<file path="config.mk">
export PLATFORM = ihp-sg13g2
export DESIGN_NAME = pipeline_fetch
export DESIGN_NICKNAME = d
export VERILOG_FILES = /design/src/rtl/pipeline_fetch.sv
export SDC_FILE = /design/constraint.sdc
export NUM_CORES = 1
export LEC_CHECK = 0
export BUFFER_PORTS_ARGS = -buffer_cell sg13g2_buf_2
export CAP_MARGIN = 10
export CORE_MARGIN = 20
export CORE_UTILIZATION = 58
export CTS_BUF_LIST = sg13g2_buf_4 sg13g2_buf_8 sg13g2_buf_16
export CTS_CLUSTER_DIAMETER = 80
export CTS_CLUSTER_SIZE = 8
export DETAILED_ROUTE_END_ITERATION = 6
export GPL_TIMING_DRIVEN = 0
export PLACE_DENSITY = 0.91
export SLEW_MARGIN = 20
export SYNTH_ARGS = -nofsm -noshare
export SYNTH_HDL_FRONTEND = slang
export SYNTH_SLANG_ARGS = --single-unit
</file>
<file path="constraint.sdc">
create_clock -name clk -period 1.97 [get_ports clk]
set_input_delay 0.197 -clock clk [delete_from_list [all_inputs] [get_ports clk]]
set_output_delay 0.197 -clock clk [all_outputs]
set_load 0.01 [all_outputs]
</file>
<file path="src/rtl/pipeline_fetch.sv">
// Instruction-fetch stage: PC, single-outstanding imem request, IF/ID register with stall buffer.
// Optional performance counters are built when PIPELINE_FETCH_PERF_EN is defined.
module pipeline_fetch #(
  parameter logic [31:0] RESET_PC = 32'h0000_0000
) (
  input  logic        clk,
  input  logic        reset,
  input  logic        stall,
  input  logic        redirect_valid,
  input  logic [31:0] redirect_pc,
  output logic        imem_req,
  output logic [31:0] imem_addr,
  input  logic        imem_rvalid,
  input  logic [31:0] imem_rdata,
  output logic [31:0] instr_out,
  output logic [31:0] pc_out,
  output logic        nop_output
`ifdef PIPELINE_FETCH_PERF_EN
  ,
  output logic [31:0] fetch_count,
  output logic [31:0] bubble_count
`endif
);

  // state    | meaning
  // ST_FETCH | request outstanding at req_addr
  // ST_HOLD  | stalled, one instruction parked in the buffer, no request
  // ST_DRAIN | wrong-path request still pending; its response is thrown away
  localparam logic [1:0] ST_FETCH = 2'd0;
  localparam logic [1:0] ST_HOLD  = 2'd1;
  localparam logic [1:0] ST_DRAIN = 2'd2;
  localparam logic [31:0] NOP_INSTR = 32'h0000_0013;

  logic [1:0]  state;
  logic [31:0] pc;
  logic [31:0] req_addr;
  logic [31:0] buf_instr;
  logic [31:0] buf_pc;
  logic        complete;
  logic [31:0] target_pc;
  logic        ld_bubble;
  logic        ld_instr;
  logic [31:0] ld_data;
  logic [31:0] ld_pc;

  assign imem_req  = (state == ST_FETCH) || (state == ST_DRAIN);
  assign imem_addr = req_addr;
  assign complete  = imem_req && imem_rvalid;
  assign target_pc = redirect_pc & ~32'h3;

  always_comb begin
    ld_bubble = 1'b0;
    ld_instr  = 1'b0;
    ld_data   = buf_instr;
    ld_pc     = buf_pc;
    if (redirect_valid) begin
      ld_bubble = 1'b1;
    end else begin
      case (state)
        ST_FETCH: begin
          if (!stall) begin
            if (complete) begin
              ld_instr = 1'b1;
              ld_data  = imem_rdata;
              ld_pc    = req_addr;
            end else begin
              ld_bubble = 1'b1;
            end
          end
        end
        ST_HOLD:  ld_instr  = !stall;
        ST_DRAIN: ld_bubble = !stall;
        default:  ld_bubble = 1'b1;
      endcase
    end
  end

  always_ff @(posedge clk) begin
    if (reset) begin
      state      <= ST_FETCH;
      pc         <= RESET_PC;
      req_addr   <= RESET_PC;
      buf_instr  <= 32'h0;
      buf_pc     <= 32'h0;
      instr_out  <= NOP_INSTR;
      pc_out     <= 32'h0;
      nop_output <= 1'b1;
    end else begin
      if (ld_bubble) begin
        instr_out  <= NOP_INSTR;
        pc_out     <= 32'h0;
        nop_output <= 1'b1;
      end else if (ld_instr) begin
        instr_out  <= ld_data;
        pc_out     <= ld_pc;
        nop_output <= 1'b0;
      end

      if (redirect_valid) begin
        pc        <= target_pc;
        buf_instr <= 32'h0;
        buf_pc    <= 32'h0;
        // A pending request cannot be withdrawn, so it must drain first.
        if ((state == ST_DRAIN) || ((state == ST_FETCH) && !complete)) begin
          state <= ST_DRAIN;
        end else begin
          req_addr <= target_pc;
          state    <= ST_FETCH;
        end
      end else begin
        case (state)
          ST_FETCH: begin
            if (complete) begin
              if (stall) begin
                buf_instr <= imem_rdata;
                buf_pc    <= req_addr;
                state     <= ST_HOLD;
              end else begin
                pc       <= req_addr + 32'd4;
                req_addr <= req_addr + 32'd4;
              end
            end
          end
          ST_HOLD: begin
            if (!stall) begin
              pc       <= buf_pc + 32'd4;
              req_addr <= buf_pc + 32'd4;
              state    <= ST_FETCH;
            end
          end
          ST_DRAIN: begin
            if (complete) begin
              req_addr <= pc;
              state    <= ST_FETCH;
            end
          end
          default: state <= ST_FETCH;
        endcase
      end
    end
  end

`ifdef PIPELINE_FETCH_PERF_EN
  always_ff @(posedge clk) begin
    if (reset) begin
      fetch_count  <= 32'h0;
      bubble_count <= 32'h0;
    end else begin
      if (ld_instr)  fetch_count  <= fetch_count + 32'd1;
      if (ld_bubble) bubble_count <= bubble_count + 32'd1;
    end
  end
`endif

endmodule

</file>
==> metrics.txt, run 1 <==
Main synth FF type dfrbpq_1; FF+latch count, synth 195; core box area 34000 um2; Clk network pwr share 0.358; fin crit share 0.954; Vias 11900; NetSw 1.92 mW; vias in the first global route 11300; number of diodes 0; Die Wd 228 um; drt total wl 56800 um; Mean Syn Cell Area 15.5 um2; top post-synthesis cells by area dfrbpq_1 (47%), nand2_1 (6.3%), nor2_1 (6.1%); Ys Warns 1; slew margin rel. 0.823; logic gate share of total power 0.095; share of cells above drive strength 1 0.149; crit-path max FO 8; FMAX 532 MHz; final cell utilization of the core 0.771; I/O Buffers 161; Post-synth top cells dfrbpq_1 (195), nand2_1 (177), nor2_1 (171); CTS tree built; Initial Util 0.602; Die Span Y 228 um; CTS root buf buf_8; Setup Crit Path Kind reg -> reg; hold slack 27.6 ps; Period minus WS final 1880 ps; Nets 1934; crit path DAT 2110 ps; pins over their fanout limit 1; final setup violating endpoints 0; CP startpoint kind flip-flop; Final Hold Fails 0; measured slew at the worst slew-check pin 444 ps; GRT overflow 0; Clock Skew 23.5 ps; CTS Buffer Depth 3; Tot GR Track Use 0.141; Clock Sink Count 195; Sw Ratio 0.187; cell with the most instances after synthesis dfrbpq_1; Max Cap Viol 0; DRT iter0 DRCs 1034; Pins Over Slew Limit 0; Int Pwr 8.31 mW; Sequential Power Share 0.546; residual DRC count 0; Global Route Metal2 Usage 0.357; Ports 167; worst min-delay path category in -> reg; routed vias/inst 6.39; failing checks max-fanout violations; static leakage 676 nW; hpwl dp 42600 um; GPL Wtd Cong 0.533; Reg clk slew, reported paths 30 ps; sequential fraction of the synthesis area 0.467; global routing usage on Metal4 0.0170; Synth top area share 0.467; Die ar. 51800 um2; largest net degree at the start of global routing 17; Synth area leader dfrbpq_1; Critical Path RT 2200 ps; Hold Path Stages 3; Power Dens Cells 391 nW/um2; CP endpoint kind flip-flop; number of CTS-inserted buffers 49; antenna violations before repair 0; synthesized cell area 20400 um2; ANT nets after route 0; busiest grt layer Metal2; outcome finished, violations left; Cells after Synth 1320; Cell variety after synth 35; Metal3 Use GR 0.205; row cnt 48; Syn-to-layout area delta 28.1%; R2R cell count 13; detailed-router iteration count before antenna repair 5; Clock Latency Late Sink 390 ps; n_taps 0; global-route wire length before repair 83000 um; Peak VDD IR 10.3 mV; wire per inst 30.5 um; H-tree depth 5
power groups by stage:
stage	Sequential (mW)	Combinational, mW	Clock (mW)
6_report	5.59	0.976	3.67
5_1_grt	5.59	1.05	3.84
4_1_cts	5.58	0.929	3.66
3_5_place_dp	5.63	0.890	0
3_3_place_gp	5.62	0.806	0
2_1_floorplan	5.63	0.517	0
routing by layer:
layer | vias to the layer above | wire length [um]
Metal5 | - | 645
Metal4 | 60 | 6220
Metal3 | 883 | 23100
Metal2 | 5393 | 26800
Metal1 | 5597 | -
cells in the final DEF (no fill, tap or decap), types with 40 or more instances in the layout:
master / netlist / routed
o21ai_1: 72 / 72
xnor2_1: 44 / 44
buf_1: 108 / 198
buf_2: 18 / 194
nand2_1: 177 / 177
nor2_1: 171 / 170
nor3_1: 85 / 84
buf_8: 7 / 40
dfrbpq_1: 195 / 195
a21oi_1: 135 / 134
mux2_1: 61 / 61
tiehi: 1 / 195
path summary, 6_finish.rpt:
kind,start,end,slack [ps]
setup / recovery,state[1],imem_addr[18],90
hold / removal,imem_rdata[27],buf_instr[27],30
setup reg to reg,state[1],imem_addr[18],90
hold reg to reg,buf_instr[0],buf_instr[0],290
logic make-up (layout without fill, tap and decap cells):
group                     count (synthesis)  in the layout  share of synthesized area
AOI/OAI and AO/OA                       279            279                      0.137
xor gates and xnor gates                 55             55                     0.0391
buffers and inverters                   169            521                     0.0733
DFF                                     195            195                      0.467
muxes                                    61             61                     0.0542
other                                     1            195                   0.000355
and+or+nand+nor                         560            560                      0.228
layout make-up:
| class | instances | area, um2 |
|---|---|---|
| Clock inverter | 3 | 16.3 |
| Fill cell | 1374 | 7790 |
| Timing Repair Buffer | 301 | 2800 |
| Clock buffer | 49 | 1500 |
| Inverter | 22 | 120 |
| Tie cell | 195 | 1420 |
| Sequential cell | 195 | 9550 |
| Buffer | 146 | 1370 |
| Multi-Input combinational cell | 955 | 9400 |
state kept, by name, summed over array words and instances, names as in the netlist:
| register | count |
|---|---|
| buf_instr | 32 |
| nop_output | 1 |
| instr_out | 32 |
| pc | 32 |
| buf_pc | 32 |
| state | 2 |
| pc_out | 32 |
| imem_addr | 32 |
metrics by stage:
| stage | std cells | power, mW | instance area (um2) | worst slack, ps | TNS (ps) |
|---|---|---|---|---|---|
| after floorplan | 1514 | 6.15 | 21800 | 462 | 0 |
| after global placement | 1675 | 6.43 | 23300 | 142 | 0 |
| after detailed placement | 1772 | 6.52 | 24000 | -381 | -6290 |
| after CTS | 1853 | 10.2 | 25900 | 31.0 | 0 |
| after global routing | 1866 | 10.5 | 26200 | -18.0 | -31.7 |
| final | 1866 | 10.2 | 26200 | 90.5 | 0 |
critical path, cell delays in order, from the launching register on:
cell and delay, ps:
dfrbpq_1 170, buf_2 100, buf_2 90, buf_2 120, nor2b_1 50, buf_1 80, buf_2 130, nor3_2 160
buf_2 140, buf_2 150, buf_2 130, buf_2 150, a221oi_1 130, a21oi_2 130
repair_timing:
action,in CTS,in global routing
resized for setup,5,15
setup buffers,9,5
hold buffers,20,9
cloned,0,0
hold endpoints to repair,20,9
setup endpoints to repair,41,76
pin swaps,6,3
Power figures use the tool's default switching activity.
==> run 2: changes to the inputs <==
--- a/config.mk
+++ b/config.mk
@@ -15,6 +15,7 @@
 export DETAILED_ROUTE_END_ITERATION = 6
 export GPL_TIMING_DRIVEN = 0
 export PLACE_DENSITY = 0.91
+export REMOVE_ABC_BUFFERS = 1
 export SLEW_MARGIN = 20
 export SYNTH_ARGS = -nofsm -noshare
 export SYNTH_HDL_FRONTEND = slang
==> run 2 against run 1 <==
  * The run still ends with max-fanout violations unresolved
  * Utilization is 2.6 points lower
  * Clock power hardly changed
  * Design area decreased by 3.4%
  * First-iteration DRC count down 9.4%
  * Largest power group unchanged
  * Critical path type unchanged
  * Sequential power hardly changed
  * Critical endpoint is now imem_addr[25]
  * Maximum frequency shrank 3.6%
  * Wire length down 2.0%
==> metrics.txt, run 2 (synthesis results as in run 1) <==
outcome finished, violations left; failing checks max-fanout violations; antenna violations before repair 0 (unchanged); drt total wl 55700 um (-2.0%); hpwl dp 41200 um (-3.3%); CTS Buffer Depth 3 (unchanged); pins over their fanout limit 1 (unchanged); DRT iter0 DRCs 937 (-9.4%); Tot GR Track Use 0.139 (-0.00189); I/O Buffers 164 (+1.9%); GRT overflow 0 (unchanged); commonest non-fill, non-tap cells in the layout buf_2 (199), dfrbpq_1 (195), tiehi (195), nand2_1 (177), nor2_1 (169); Vias 11600 (-2.9%); Final Hold Fails 0 (unchanged); Die Wd 228 um (unchanged); routed vias/inst 6.50 (+1.6%); Peak VDD IR 9.65 mV (-6.3%); measured slew at the worst slew-check pin 553 ps (+109 ps); Pins Over Slew Limit 0 (unchanged); Nets 1852 (-4.2%); crit-path max FO 8 (unchanged); largest net degree at the start of global routing 17 (unchanged); worst min-delay path category in -> reg; wire length on Metal2 26500 um (-1.3%); global-route wire length before repair 82600 um (-0.59%); slew margin rel. 0.779 (-0.0435); Period minus WS final 1950 ps (+71.1 ps); Syn-to-layout area delta 23.8%; ANT nets after route 0 (unchanged); CTS root buf buf_8; Initial Util 0.602 (unchanged); core box area 34000 um2 (unchanged); row cnt 48 (unchanged); residual DRC count 0 (unchanged); fin crit share 0.990 (+0.0361); crit path DAT 2210 ps (+100 ps); Reg clk slew, reported paths 30 ps (about the same); CTS tree built; Clock Sink Count 195 (unchanged); hold slack 26.2 ps (-1.38 ps); Clock Skew 12.4 ps (-11.1 ps); static leakage 717 nW (+5.9%); Power Dens Cells 403 nW/um2 (+3.0%); CP startpoint kind flip-flop; DR WL Metal4 5910 um (-5.0%); number of diodes 0 (unchanged); final cell utilization of the core 0.745 (-0.0260); number of CTS-inserted buffers 49 (unchanged); share of cells above drive strength 1 0.147 (-0.00212); Clock Latency Late Sink 380 ps (about the same); detailed-router iteration count before antenna repair 6 (+1); Die ar. 51800 um2 (unchanged); Setup Crit Path Kind reg -> reg; Critical Path RT 2230 ps (+30 ps); H-tree depth 5 (unchanged); Fill cells 1421 (+3.4%); FMAX 513 MHz (-3.6%); CP endpoint kind flip-flop; wire per inst 31.2 um (+2.5%); final setup violating endpoints 0 (unchanged); Die Span Y 228 um (unchanged); Metal3 wire length 23000 um (-0.45%); Max Cap Viol 0 (unchanged); Ports 167 (unchanged); n_taps 0 (unchanged); vias in the first global route 11200 (-1.0%); commonest non-fill, non-tap cell in the layout buf_2; GPL Wtd Cong 0.527 (-1.1%)
## run 2: changes by cell type in the layout (fill, tap and decap cells not counted), sizes merged
cell	change
buf	-80
dlygate4sd2	-1
dlygate4sd3	-1
## run 2: report_power, final
| part | switching, mW | internal, mW | total (mW) |
|---|---|---|---|
| logic | 0.565 | 0.325 | 0.891 |
| clock network | 1.26 | 2.42 | 3.67 |
| registers | 0.0934 | 5.53 | 5.62 |
## run 2: critical path, cell delays in order (launching register included)
cell,delay (ps)
dfrbpq_1,220
buf_2,150
buf_2,140
buf_2,130
nor2_1,110
nand4_1,190
buf_1,120
buf_1,200
buf_4,170
or2_1,120
a221oi_1,180
a21o_1,120
## run 2: path summary, 6_finish.rpt
kind                  startpoint             to  slack [ps]  cells after the start
hold / removal    imem_rdata[31]  buf_instr[31]          30                      3
setup reg to reg        state[1]  imem_addr[25]          20                     11
hold reg to reg     buf_instr[4]   buf_instr[4]         300                      2
setup / recovery        state[1]  imem_addr[25]          20                     11
## run 2: area by class of cell
type | instances | area (um2) | area share
Multi-Input combinational cell | 955 | 9390 | 0.371
Tie cell | 195 | 1420 | 0.0559
Timing Repair Buffer | 365 | 3300 | 0.130
Clock buffer | 49 | 1500 | 0.0595
Inverter | 22 | 120 | 0.00473
Sequential cell | 195 | 9550 | 0.378
Clock inverter | 3 | 16.3 | 0.000646
## run 2: per-stage QoR
| stage | TNS, ps | worst slack (ps) | total power, mW | instances | instance area (um2) |
|---|---|---|---|---|---|
| global placement | -563280 | -4280 | 6.44 | 1531 | 22000 |
| CTS | 0 | 0.865 | 10.1 | 1771 | 25100 |
| floorplan | -218360 | -2050 | 6.11 | 1367 | 20500 |
| global route | -42.2 | -11.6 | 10.4 | 1784 | 25300 |
| finish | 0 | 19.4 | 10.2 | 1784 | 25300 |
| detailed placement | -15720 | -427 | 6.46 | 1687 | 23100 |
## run 2: timing repair
item	CTS	global route
pin swaps	4	5
setup buffers	7	14
hold buffers	27	1
gates resized for setup	21	20
endpoints found under the setup margin	89	90
hold endpoints to repair	27	1
## run 2: layer usage
layer,global-route usage,share of wire
Metal4,0.0208,0.11
Metal5,0.00249,0.0045
Metal3,0.203,0.41
Metal2,0.347,0.48
==> run 3: changes to the inputs <==
--- a/config.mk
+++ b/config.mk
@@ -16,6 +16,7 @@
 export GPL_TIMING_DRIVEN = 0
 export PLACE_DENSITY = 0.91
 export REMOVE_ABC_BUFFERS = 1
+export SETUP_SLACK_MARGIN = 0.5
 export SLEW_MARGIN = 20
 export SYNTH_ARGS = -nofsm -noshare
 export SYNTH_HDL_FRONTEND = slang
==> run 3 against run 2 <==
  * The flow still finishes with violations (max-fanout violations)
  * Clock skew shrank 1.1 ps
  * Utilization rose by 10 points
  * Clock power rose by 2%
  * Maximum frequency is 11% higher
  * First-iteration DRC count is 80% higher
  * Setup slack better by 200 ps
  * Register-to-register slack better by 200 ps
  * Worst hold slack worse by 11 ps
  * Critical endpoint is now imem_addr[29]
==> metrics.txt, run 3 (synthesis results as in run 1) <==
outcome finished, violations left; failing checks max-fanout violations; worst r2r dst imem_addr[29]; Final Hold Fails 0 (unchanged); FMAX 571 MHz (+11%); Initial Util 0.602 (unchanged); Cell Count, Final, Fillers Out 1935 (+8.5%); Power Dens Cells 370 nW/um2 (-8.1%); CTS Buffer Depth 3 (unchanged); drt total wl 73900 um (+33%); Hold Path Stages 3 (unchanged); crit path DAT 2000 ps (-210 ps); CP startpoint kind flip-flop; worst min-delay path category in -> reg; crit-path max FO 8 (unchanged); Critical Path Max Stage Delay 250 ps (+30 ps); Ports 167 (unchanged); CP max stage cell a221oi_1; fin crit share 0.889 (-0.102); Vias 14000 (+21%); Clock Sink Count 195 (unchanged); final cell utilization of the core 0.846 (+0.101); Die Wd 228 um (unchanged); wire per inst 38.2 um (+22%); routed vias/inst 7.23 (+11%); H-tree depth 5 (unchanged); largest net degree at the start of global routing 17 (unchanged); CP bufs+invs 3 (-3); core box area 34000 um2 (unchanged); slew margin rel. 0.868 (+0.0891); Nets 2003 (+8.2%); CP endpoint kind flip-flop; pins over their fanout limit 1 (unchanged); antenna violations before repair 0 (unchanged); CTS root buf buf_8; Metal3 wire length 27200 um (+18%); Hold EP buf_instr[31]; Syn-to-layout area delta 40.6%; post-route cell area 28700 um2 (+14%); Die ar. 51800 um2 (unchanged); r2r setup slk 220 ps (+200 ps); Crit. path cell count 9 (-2); DP Area 23100 um2 (unchanged); residual DRC count 0 (unchanged); n_taps 0 (unchanged); row cnt 48 (unchanged); Critical Path RT 2220 ps (about the same); Setup Crit Path Kind reg -> reg; GPL Wtd Cong 0.527 (unchanged); CP cell instances buf_8 -> nand4_1 -> buf_2 -> nor4_2 -> buf_4 -> nand2b_1 -> xnor2_1 -> a221oi_1 -> a21oi_2; Hold Path Origin imem_rdata[31]; vias in the first global route 11800 (+6.1%); number of CTS-inserted buffers 49 (unchanged); Reg clk slew, reported paths 30 ps (about the same); Clock Latency Late Sink 390 ps (about the same); RSZ-0062 raised after global routing true; DR WL Metal4 14000 um (+140%); total power draw 10.6 mW (+4.4%); commonest non-fill, non-tap cells in the layout buf_2 (220), tiehi (195), buf_1 (174), nand2_1 (168), dfrbpq_1 (166); commonest non-fill, non-tap cell in the layout buf_2; wire length on Metal2 32100 um (+21%); Setup TNS 0 ps (unchanged); Period minus WS final 1750 ps (-200 ps); DRT iter0 DRCs 1683 (+80%); R2R cell count 9 (-2); I/O Buffers 164 (unchanged); Pins Over Slew Limit 0 (unchanged); Die Span Y 228 um (unchanged); Placed Instances 1687 (unchanged); measured slew at the worst slew-check pin 330 ps (-223 ps); CP delay by family, top buffers and inverters; share of cells above drive strength 1 0.265 (+0.118); static leakage 617 nW (-14%); number of diodes 0 (unchanged); ANT nets after route 0 (unchanged); Clock Skew 11.4 ps (-1.06 ps); reg2reg start imem_addr[7]; Tot GR Track Use 0.153 (+0.0143); GRT overflow 0 (unchanged); detailed-router iteration count before antenna repair 5 (-1); hpwl dp 41200 um (unchanged); Max Cap Viol 0 (unchanged); CTS tree built; global-route wire length before repair 90100 um (+9.2%); final setup violating endpoints 0 (unchanged); Peak VDD IR 9.03 mV (-6.5%)
-- run 3: worst reg2reg max path: stages (launching register included) --
cell and delay (ps):
dfrbpq_1 240, buf_8 120, nand4_1 110, buf_2 130
nor4_2 170, buf_4 180, nand2b_1 120, xnor2_1 150
a221oi_1 250, a21oi_2 140
-- run 3: metal layers --
layer / share of wire / track usage
Metal5: 0.0080 / 0.00128
Metal4: 0.19 / 0.0372
Metal3: 0.37 / 0.216
Metal2: 0.43 / 0.381
-- run 3: stage by stage --
step | hold WS [ps] | setup WS, ps
global route | -7.18 | 159
global placement | 285 | -4280
floorplan | 250 | -2050
detailed placement | 289 | -427
CTS | 1.05 | 391
finish | 15.6 | 219
-- run 3: worst max path at each step --
stage | from | to | slack, ps
CTS | imem_addr[6] | pc[26] | 390
global placement | redirect_valid | pc_out[12] | -4280
floorplan | state[1] | instr_out[0] | -2050
global route | imem_addr[21] | imem_addr[29] | 160
detailed placement | state[0] | imem_addr[31] | -430
finish | imem_addr[7] | imem_addr[29] | 220
-- run 3: power breakdown --
group,internal [mW],switching (mW),total (mW)
clock,2.42,1.34,3.76
sequential,5.54,0.107,5.64
combinational,0.508,0.721,1.23
-- run 3: layout make-up --
| type | instances | area, um2 |
|---|---|---|
| multi-input cells | 955 | 10000 |
| flip-flops and latches | 195 | 9610 |
| repair buffers | 516 | 6070 |
| fillers | 993 | 5230 |
| clock buffers | 49 | 1500 |
| tie cells | 195 | 1420 |
| inverters | 22 | 122 |
| clock inverters | 3 | 16.3 |
-- run 3: what timing repair did --
| item | in CTS | in global routing |
|---|---|---|
| endpoints found under the hold margin | 27 | 1 |
| hold buffers | 27 | 1 |
| endpoints found under the setup margin | 194 | 177 |
| resized for setup | 170 | 248 |
| setup buffers | 51 | 117 |
| pin swaps | 54 | 111 |
